**src/rtl/multi_7_seg_scan.sv**
```systemverilog
// Time-multiplexed driver for NUM_DIGITS 7-segment digits with shadow load, leading-zero blanking and blink.
// Latency: one cycle from load/state change to outputs; no backpressure (free-running scan).
module multi_7_seg_scan #(
    parameter int NUM_DIGITS     = 4,
    parameter int SCAN_DIV       = 1000,
    parameter int BLINK_FRAMES   = 64,
    parameter bit SEG_ACTIVE_LOW = 1'b0,
    parameter bit AN_ACTIVE_LOW  = 1'b0
) (
    input  logic                    clk_i,
    input  logic                    rst_ni,
    input  logic [4*NUM_DIGITS-1:0] digits_i,
    input  logic                    load_i,
    input  logic                    lzb_en_i,
    input  logic                    blink_en_i,
    output logic [6:0]              seg_o,
    output logic [NUM_DIGITS-1:0]   an_o
);

    localparam int CNT_W  = $clog2(SCAN_DIV);
    localparam int IDX_W  = (NUM_DIGITS > 1) ? $clog2(NUM_DIGITS) : 1;
    localparam int FCNT_W = (BLINK_FRAMES > 1) ? $clog2(BLINK_FRAMES) : 1;

    localparam logic [CNT_W-1:0]      CNT_LAST  = CNT_W'(SCAN_DIV - 1);
    localparam logic [IDX_W-1:0]      IDX_LAST  = IDX_W'(NUM_DIGITS - 1);
    localparam logic [FCNT_W-1:0]     FCNT_LAST = FCNT_W'(BLINK_FRAMES - 1);
    localparam logic [6:0]            SEG_POL   = {7{SEG_ACTIVE_LOW}};
    localparam logic [NUM_DIGITS-1:0] AN_POL    = {NUM_DIGITS{AN_ACTIVE_LOW}};

    logic [CNT_W-1:0]        cnt_q, cnt_d;
    logic [IDX_W-1:0]        idx_q, idx_d;
    logic [FCNT_W-1:0]       fcnt_q, fcnt_d;
    logic                    ph_q, ph_d;
    logic [4*NUM_DIGITS-1:0] shadow_q, shadow_d;
    logic [6:0]              seg_q, seg_d;
    logic [NUM_DIGITS-1:0]   an_q, an_d;

    logic       slot_end;
    logic       frame_end;
    logic       zero_run;
    logic [3:0] sel_nib;
    logic       sel_blank;

    function automatic logic [6:0] decode(input logic [3:0] nib);
        logic [6:0] s;
        case (nib)
            4'd0:    s = 7'h3F;
            4'd1:    s = 7'h06;
            4'd2:    s = 7'h5B;
            4'd3:    s = 7'h4F;
            4'd4:    s = 7'h66;
            4'd5:    s = 7'h6D;
            4'd6:    s = 7'h7D;
            4'd7:    s = 7'h07;
            4'd8:    s = 7'h7F;
            4'd9:    s = 7'h6F;
            default: s = 7'h40;
        endcase
        return s;
    endfunction

    always_comb begin
        slot_end  = (cnt_q == CNT_LAST);
        frame_end = slot_end && (idx_q == IDX_LAST);
        cnt_d     = slot_end ? '0 : cnt_q + 1'b1;
        idx_d     = idx_q;
        if (slot_end) begin
            idx_d = (idx_q == IDX_LAST) ? '0 : idx_q + 1'b1;
        end

        fcnt_d = fcnt_q;
        ph_d   = ph_q;
        if (!blink_en_i) begin
            fcnt_d = '0;
            ph_d   = 1'b1;
        end else if (frame_end) begin
            if (fcnt_q == FCNT_LAST) begin
                fcnt_d = '0;
                ph_d   = ~ph_q;
            end else begin
                fcnt_d = fcnt_q + 1'b1;
            end
        end

        shadow_d = load_i ? digits_i : shadow_q;
    end

    // Outputs are built from the post-edge state so a load shows up one cycle later.
    always_comb begin
        zero_run  = 1'b1;
        sel_nib   = '0;
        sel_blank = 1'b0;
        an_d      = '0;
        seg_d     = '0;
        for (int k = NUM_DIGITS - 1; k >= 0; k--) begin
            zero_run = zero_run & (shadow_d[4*k +: 4] == 4'd0);
            if (idx_d == IDX_W'(k)) begin
                sel_nib   = shadow_d[4*k +: 4];
                sel_blank = zero_run && (k != 0);
            end
        end
        if ((cnt_d != '0) && ph_d) begin
            for (int k = 0; k < NUM_DIGITS; k++) begin
                an_d[k] = (idx_d == IDX_W'(k));
            end
            seg_d = (lzb_en_i && sel_blank) ? 7'h00 : decode(sel_nib);
        end
    end

    always_ff @(posedge clk_i) begin
        if (!rst_ni) begin
            cnt_q    <= '0;
            idx_q    <= '0;
            fcnt_q   <= '0;
            ph_q     <= 1'b1;
            shadow_q <= '0;
            seg_q    <= SEG_POL;
            an_q     <= AN_POL;
        end else begin
            cnt_q    <= cnt_d;
            idx_q    <= idx_d;
            fcnt_q   <= fcnt_d;
            ph_q     <= ph_d;
            shadow_q <= shadow_d;
            seg_q    <= seg_d ^ SEG_POL;
            an_q     <= an_d ^ AN_POL;
        end
    end

    assign seg_o = seg_q;
    assign an_o  = an_q;

endmodule
```
**config.mk**
```make
export PLATFORM = asap7
export DESIGN_NAME = multi_7_seg_scan
export DESIGN_NICKNAME = d
export VERILOG_FILES = /design/src/rtl/multi_7_seg_scan.sv
export SDC_FILE = /design/constraint.sdc
export NUM_CORES = 1
export LEC_CHECK = 0
export ABC_AREA = 1
export CAP_MARGIN = 10
export CORE_MARGIN = 1
export CORE_UTILIZATION = 54
export CORNER = BC
export CTS_CLUSTER_SIZE = 14
export DETAILED_ROUTE_END_ITERATION = 10
export DONT_BUFFER_PORTS = 1
export PLACE_DENSITY = 0.79
export SKIP_LAST_GASP = 1
export SLEW_MARGIN = 10
export SYNTH_ARGS = -nofsm -noshare
export SYNTH_HDL_FRONTEND = slang
export SYNTH_SLANG_ARGS = --single-unit
```
**constraint.sdc**
```tcl
# times in ps, capacitances in fF
create_clock -name clk_i -period 300 [get_ports clk_i]
set_input_delay 30 -clock clk_i [delete_from_list [all_inputs] [get_ports clk_i]]
set_output_delay 30 -clock clk_i [all_outputs]
set_load 0.5 [all_outputs]
```
# Yosys cells after proc, flatten, opt, wreduce, memory -nomap -nowiden
# Memory sizes are Yosys's and may differ from the RTL's. A register that Yosys moved wholly into a read port is not among the register bits.
# Index checks and enable logic that the tools add are counted.
# classes
n_shift,0
eq_ne,6
addsub,3
reduce_logical,11
n_lt_le_gt_ge,0
n_div,0
n_mux,16
bitwise,5
n_mul,0
# op_table
op,n
$mux 16,1
$mux 4,4
$logic_not 4->1,3
$add 10x1->10 const B,1
$eq 10x10->1 const B,1
$mux 10,1
$reduce_bool 10->1,1
$mux 1,7
$add 6x1->6 const B,1
$eq 2x2->1 const B,3
$eq 6x6->1 const B,1
$mux 6,1
$mux 2,2
$reduce_and 2->1,2
$logic_and 1x1->1,3
$not 1->1,3
$reduce_or 3->1,1
$add 2x1->2 const B,1
$and 1x1->1,2
$eq 2x1->1 const B,1
$logic_not 2->1,1
# totals
ram_bits,0
ff_bits,39
latch_bits,0
n_memories,1
rom_bits,112
# memory_table
name,depth,word_bits,rd,rd_ports_with_merged_regs,write_ports,line,source
(name not given),16,7,1,1,0,46,case (nib)

# Longest topological paths before layout
# Gate-level depths: netlist of the first run.
# depth
depth_word,10
depth_mapped,14
ltp_nobuf,14

# Worst setup path before layout of the first run
# No wires, ideal clock.
# synth_timing
path_type,register to register
start,reg cnt_q[7]
end,"reg seg_q[6], in the netlist seg_o[6]"
synth_period_minus_slack_ps,241.9
arrival_ps,226.9
path_buffers,0
t_required_ps,284.9
path_stages_with_launch,12
setup_time_ps,15.1
setup_slack_ps,58.1
path_cell_list,DFFHQNx1 > NOR2x2 > NAND2x1 > NOR2x1 > NAND3x2 > NAND2x2 > NAND2x2 > NOR2x1 > INVx1 > OAI21x1 > AOI21x1 > OA21x2
# synth_between
elab_chain_len,9
# synth_rtl
item,line,source
from (decl),30,"logic [CNT_W-1:0] cnt_q, cnt_d;"
from (signal assigned),120,cnt_q <= cnt_d;
branches (longest 9 deep; another with $add 10x1->10),n/a,
to (decl),35,"logic [6:0] seg_q, seg_d;"
# Several ways; the timed one is not identified.
# A chain may end at the register's enable or synchronous reset.

# Worst setup path after layout of the first run
# layout_timing
start,reg cnt_q[0]
end,"reg seg_q[1], in the netlist seg_o[1]"
# The elaborated chain is that of the path after synthesis.

==> results of run 1 <==
## worst max-delay path by stage
stage / from / end / depth (start not counted)
final: cnt_q[0]$_SDFF_PN0_ / seg_o[1]$_SDFF_PP0_ / 12
after global routing: cnt_q[0]$_SDFF_PN0_ / seg_o[1]$_SDFF_PP0_ / 12
after CTS: cnt_q[0]$_SDFF_PN0_ / seg_o[3]$_SDFF_PP0_ / 12
after detailed placement: cnt_q[0]$_SDFF_PN0_ / seg_o[6]$_SDFF_PP0_ / 11
after global placement: cnt_q[0]$_SDFF_PN0_ / seg_o[6]$_SDFF_PP0_ / 11
after floorplan: cnt_q[7]$_SDFF_PN0_ / seg_o[6]$_SDFF_PP0_ / 11
## layer usage
metal / up-vias / share of wire [%] / wire length [um]
M1: 989 / - / -
M2: 1240 / 41 / 243
M3: 99 / 46 / 272
M4: 17 / 8.8 / 52
M5: 0 / 3.2 / 19
M6: 0 / 0 / 0
M7: - / 0 / 0
## critical path, cell delays in order (launching register included)
cell,delay [ps]
DFFHQNx1,52
NOR2x2,21
NAND3x2,22
NOR2x2,16
INVx1,10
OAI21x1,21
NAND2x2,21
NOR2x2,12
INVx2,7
OAI21x1,17
OAI21x1,17
NAND2x2,15
AOI21x1,12
## state kept, by name (all words and copies together), names as in the netlist
signal    cells
ph_q          1
an_o          4
fcnt_q        6
shadow_q     16
cnt_q        10
idx_q         2
seg_o         7
## cell type report
type,count,area (um^2),share of cell area [%]
Timing Repair Buffer,9,0.685,1.69
Tap cell,60,1.75,4.32
Inverter,54,2.43,6.01
Sequential cell,46,13.4,33.1
Multi-Input combinational cell,202,21.4,52.8
Clock buffer,7,0.831,2.05
## per-stage QoR
step | util [%] | std cells
floorplan | - | 309
CTS | 60.1 | 378
finish | 60.1 | 378
global placement | 58.1 | 364
detailed placement | 58.1 | 364
global route | 60.1 | 378
## logic make-up (layout without fill, tap and decap cells)
group / count (synthesis) / count (layout) / share of synthesized area [%]
flops: 46 / 46 / 35.4
xor+xnor: 1 / 1 / 0.423
compound gates: 68 / 68 / 19.9
simple gates: 133 / 133 / 36.1
buf+inv: 61 / 70 / 8.12
## power by group through the flow
| stage | clock network, uW | logic, uW | registers, uW |
|---|---|---|---|
| after floorplan | 0 | 57.4 | 253 |
| after detailed placement | 0 | 56.9 | 253 |
| final | 141 | 59.9 | 244 |
| after CTS | 143 | 60.4 | 244 |
| after global placement | 0 | 56.3 | 253 |
| after global routing | 148 | 63.2 | 245 |
## cells in the final DEF (no fill, tap or decap), drive strengths merged, types with 3 or more instances in the layout
master,n
INV,54
NOR2,54
DFFHQN,46
NAND2,35
AOI21,19
OAI21,19
OA21,18
BUF,16
AND3,15
AND2,11
AO21,9
NAND3,9
NOR3,3
==> results.json, run 1 <==
{
  "gr-usage-m4_pct": 2.68,
  "ys_async_sr_fraction_pct": 0,
  "final_design_area_no_fill_um2": 40.5,
  "report.final.hold_viol_count": 0,
  "switching_power_uw": 113,
  "arrival_worst_endpoint_ps": 289,
  "critical_path.reg2reg.endpoint": "seg_o[1]$_SDFF_PP0_",
  "finalWorstPathRequiredPeriod_ps": 258,
  "cts_inserted_buffers": 5,
  "drive_gt1_share_pct": 20.1,
  "detail_route.wirelength_um": 588,
  "antenna_left": 0,
  "clk_latency_ps": 41,
  "gr-usage-all-layers_pct": 6.99,
  "fin_crit_sh_pct": 86.1,
  "finalWorstSetupSlack_ps": 41.7,
  "synth.cell_area_um2": 37.9,
  "power.switching_fraction_pct": 25.4,
  "synth.top_cells.by_area": "DFFHQNx1, NOR2x1, NAND2x1",
  "vdd_drop_max_mv": 3.27,
  "fillCellCount": 348,
  "power_frac_seq_pct": 54.9,
  "clk_pin_slew_worst_paths_ps": 31,
  "power.clock.fraction_pct": 31.6,
  "power.density_cell_area_nw_per_um2": 11000,
  "setup-tns-final_ps": 0,
  "detail_route.first_pass.iterations": 3,
  "synth_nets": 330,
  "timing.hold.worst.start": "digits_i[11]",
  "die_width_um": 10.4,
  "hp-class": "input port to flop",
  "p_int_uw": 332,
  "synthMostInstantiatedCell": "INVx1",
  "hold_end": "shadow_q[11]$_SDFF_PN0_",
  "synthToLayoutAreaGrowth_pct": 6.93,
  "routedWlPerCell_um": 1.56,
  "grt_first_pass_wirelength_um": 995,
  "first_global_vias": 2291,
  "pin_count": 32,
  "cts_hold_repair.buffers": 7,
  "synth.largest_area_cell": "DFFHQNx1",
  "setup_viol_count_final": 0,
  "max_freq_ghz": 3.87,
  "pwr-share-comb_pct": 13.5,
  "critical_path.reg2reg.startpoint": "cnt_q[0]$_SDFF_PN0_",
  "cp_max_fo": 6,
  "postSynthAreaPerCell_um2": 0.123,
  "worst_hold_slack_ps": 0.512,
  "numClockSinks": 46,
  "run_status": "finished, final reports clean",
  "max_slew_margin_pct": 84.1,
  "power.static_leakage_uw": 0.0231,
  "grt_max_degree": 28,
  "globalRouteOverflowTotal": 0,
  "fp.coreArea_um2": 67.4,
  "placedInstanceArea_um2": 39.2,
  "worst_r2r_setup_slack_ps": 42,
  "vias": 2345,
  "yosys_most_used_dff": "DFFHQNx1",
  "most_crowded_layer_gr": "M2",
  "design_power_total_uw": 445,
  "htree_levels": 2,
  "cts_tree": "done",
  "gp_routability_congestion": 0.534,
  "holdPathStages": 3,
  "fin_nets": 339,
  "synth_top_cell_area_share_pct": 35.4,
  "yosys_warnings": 1,
  "post-dp-hpwl_um": 470,
  "yosys-top-cells-count": "INVx1, NOR2x1, DFFHQNx1, NAND2x1",
  "finClkSkew_ps": 4.41,
  "cts_setup_buffers": 0,
  "core.rowCount": 30,
  "drtIter0Drc": 51,
  "viasPerCell": 6.20,
  "path_class": "flop to flop",
  "cts.root.buffer_cell": "BUFx2",
  "globalRoutem3Util_pct": 13.2,
  "tightestPinTransition_ps": 50.9,
  "grt_setup_unrepaired": "no",
  "design.die.area_um2": 108,
  "antenna_cells": 0,
  "cp-start-kind": "flop",
  "cts-resized-gates": 0,
  "synth_cell_type_count": 28,
  "io_buffers": 0,
  "dp_slack_ps": 43.2,
  "critical_path.endpoint_type": "flop",
  "clock_tree.buffer_depth": 2,
  "gr-usage-m2_pct": 15.9,
  "report.final.slew_viol_count": 0,
  "synth.yosys.seq_area_share_pct": 35.4,
  "initial_utilization_pct": 56.2,
  "dieHeight_um": 10.4,
  "worst_ep_required_time_ps": 331,
  "timing.reg2reg.worst_path_depth": 12,
  "drc": 0,
  "synth_seq_cells": 46,
  "drv_cap": 0,
  "syn-instance-count": 309
}
Note: power is estimated with default switching activity, not from simulation.
==> run 2: changes to the inputs <==
--- a/config.mk
+++ b/config.mk
@@ -8,14 +8,13 @@
 export ABC_AREA = 1
 export CAP_MARGIN = 10
 export CORE_MARGIN = 1
-export CORE_UTILIZATION = 54
+export CORE_UTILIZATION = 35
 export CORNER = BC
-export CTS_CLUSTER_SIZE = 14
+export CTS_CLUSTER_SIZE = 16
 export DETAILED_ROUTE_END_ITERATION = 10
 export DONT_BUFFER_PORTS = 1
-export PLACE_DENSITY = 0.79
+export PLACE_DENSITY = 0.58
 export SKIP_LAST_GASP = 1
-export SLEW_MARGIN = 10
 export SYNTH_ARGS = -nofsm -noshare
 export SYNTH_HDL_FRONTEND = slang
 export SYNTH_SLANG_ARGS = --single-unit
==> run 2 against run 1 <==
Effect of this change: combinational power down 0.7%; final cell count increased by 4.8%; global-route usage down 2.1 points; non-clock buffer count up 1; clock power grew 4%; register-to-register slack improved by 2 ps; critical path depth did not move; total power is 1.1% higher; maximum frequency grew 0.69%; highest routed layer unchanged.
==> results.json, run 2 (synthesized netlist as in run 1, its figures left out) <==
{
  "run_status": "finished, final reports clean",
  "gp_routability_congestion": 0.526,
  "numClockSinks": 46,
  "critical_path.reg2reg.startpoint": "cnt_q[8]$_SDFF_PN0_",
  "initial_utilization_pct": 35.6,
  "clk_pin_slew_worst_paths_ps": 34,
  "path_class": "flop to flop",
  "tightestPinTransition_ps": 50.9,
  "fin_nets": 340,
  "synthToLayoutAreaGrowth_pct": 8.54,
  "vias": 2306,
  "drc": 0,
  "finalWorstSetupSlack_ps": 43.5,
  "critical_path.endpoint_type": "flop",
  "finalCoreUtilization_pct": 38.7,
  "drv_cap": 0,
  "holdPathStages": 3,
  "design_power_total_uw": 450,
  "timing.reg2reg.worst_path_depth": 12,
  "grt_first_pass_wirelength_um": 969,
  "drive_gt1_share_pct": 20.6,
  "antenna_left": 0,
  "core.rowCount": 38,
  "largest_register": "shadow_q",
  "finalWorstPathRequiredPeriod_ps": 257,
  "worst_ep_required_time_ps": 331,
  "grt_setup_unrepaired": "no",
  "globalRouteOverflowTotal": 0,
  "finClkSkew_ps": 5.79,
  "dp_slack_ps": 44.6,
  "hp-class": "input port to flop",
  "arrival_worst_endpoint_ps": 288,
  "max_freq_ghz": 3.90,
  "io_buffers": 0,
  "cts_setup_buffers": 0,
  "design.die.area_um2": 154,
  "pin_count": 32,
  "dr.max_layer_used": "M5",
  "fin_crit_sh_pct": 85.5,
  "grt_max_degree": 32,
  "hold_end": "shadow_q[3]$_SDFF_PN0_",
  "post-dp-hpwl_um": 485,
  "layout.cells.most_common": "INVx1",
  "routedWlPerCell_um": 1.48,
  "route.m4.wl_um": 41,
  "clock_tree.buffer_depth": 2,
  "detail_route.first_pass.iterations": 3,
  "htree_levels": 2,
  "fp.coreArea_um2": 106,
  "cts-resized-gates": 0,
  "mostFrequentLayoutCells": "INVx1, NOR2x1, DFFHQNx1",
  "cp-start-kind": "flop",
  "wire_length_the_detailed_router_placed_on_m2_um": 281,
  "clk_latency_ps": 43,
  "max_slew_margin_pct": 84.1,
  "power.static_leakage_uw": 0.0232,
  "vdd_drop_max_mv": 4.10,
  "power.density_cell_area_nw_per_um2": 10900,
  "die_width_um": 12.4,
  "worst_r2r_setup_slack_ps": 43,
  "cts_tree": "done",
  "first_global_vias": 2148,
  "antenna_cells": 0,
  "critical_path.reg2reg.endpoint": "seg_o[5]$_SDFF_PP0_",
  "cp_max_fo": 6,
  "drtIter0Drc": 41,
  "dieHeight_um": 12.4,
  "timing.hold.worst.start": "digits_i[3]",
  "setup_viol_count_final": 0,
  "cts_inserted_buffers": 5,
  "gr-usage-all-layers_pct": 4.88,
  "detail_route.wirelength_um": 585,
  "report.final.hold_viol_count": 0,
  "m3_wirelength_um": 237,
  "setup-tns-final_ps": 0,
  "cts.root.buffer_cell": "BUFx2",
  "viasPerCell": 5.82,
  "largest_register_ffs": 16,
  "report.final.slew_viol_count": 0
}
[run 2: through the flow]
stage          hold slack, ps  area, um^2  instances
3_5_place_dp             31.3        39.6        380
4_1_cts                0.0321        40.9        393
3_3_place_gp             31.8        39.6        380
2_1_floorplan            43.5        37.9        309
6_report                 1.04        41.1        396
5_1_grt                 0.235        41.1        396
[run 2: repair_timing]
action | CTS | global route
endpoints found under the hold margin | 12 | 2
hold buffers | 5 | 3
setup endpoints to repair | 0 | 0
[run 2: routing by layer]
layer / track usage (%) / vias up
M7: 0 / -
M5: 1.88 / 0
M2: 12.6 / 1226
M3: 8.08 / 73
M6: 0 / 0
M4: 1.58 / 16
M1: - / 991
[run 2: critical path: stages, from the launching register on]
cell and delay (ps):
DFFHQNx1 55, NOR2x2 16, NAND3x2 24, NOR2x2 13
INVx1 10, OAI21x1 21, NAND2x2 21, NOR2x1 14
INVx1 11, OAI21x1 16, AOI21x1 20, INVx1 11
AOI21x1 8
[run 2: where the power goes]
group	leakage (uW)	switching, uW	internal, uW
registers	0.00742	3.67	240
clock network	0.000723	76.0	70.0
logic	0.0151	36.0	23.5
[run 2: how the worst max path moves through the flow]
stage                                   start                   to  slack (ps)  cells past startpoint
final                     cnt_q[8]$_SDFF_PN0_  seg_o[5]$_SDFF_PP0_          43                     12
after global routing      cnt_q[8]$_SDFF_PN0_  seg_o[5]$_SDFF_PP0_          32                     12
after CTS                 cnt_q[7]$_SDFF_PN0_  seg_o[5]$_SDFF_PP0_          45                     12
after detailed placement  cnt_q[7]$_SDFF_PN0_  seg_o[6]$_SDFF_PP0_          45                     11
after global placement    cnt_q[7]$_SDFF_PN0_  seg_o[0]$_SDFF_PP0_          49                     11
after floorplan           cnt_q[7]$_SDFF_PN0_  seg_o[6]$_SDFF_PP0_          58                     11
[run 2: cell type report]
cell class	instances	area, um^2
inverter	54	2.43
multi-input combinational	202	21.4
clock buffer	7	0.831
tap	76	2.22
sequential	46	13.4
timing repair buffer	10	0.758
fill	534	65.3
clock inverter	1	0.0729
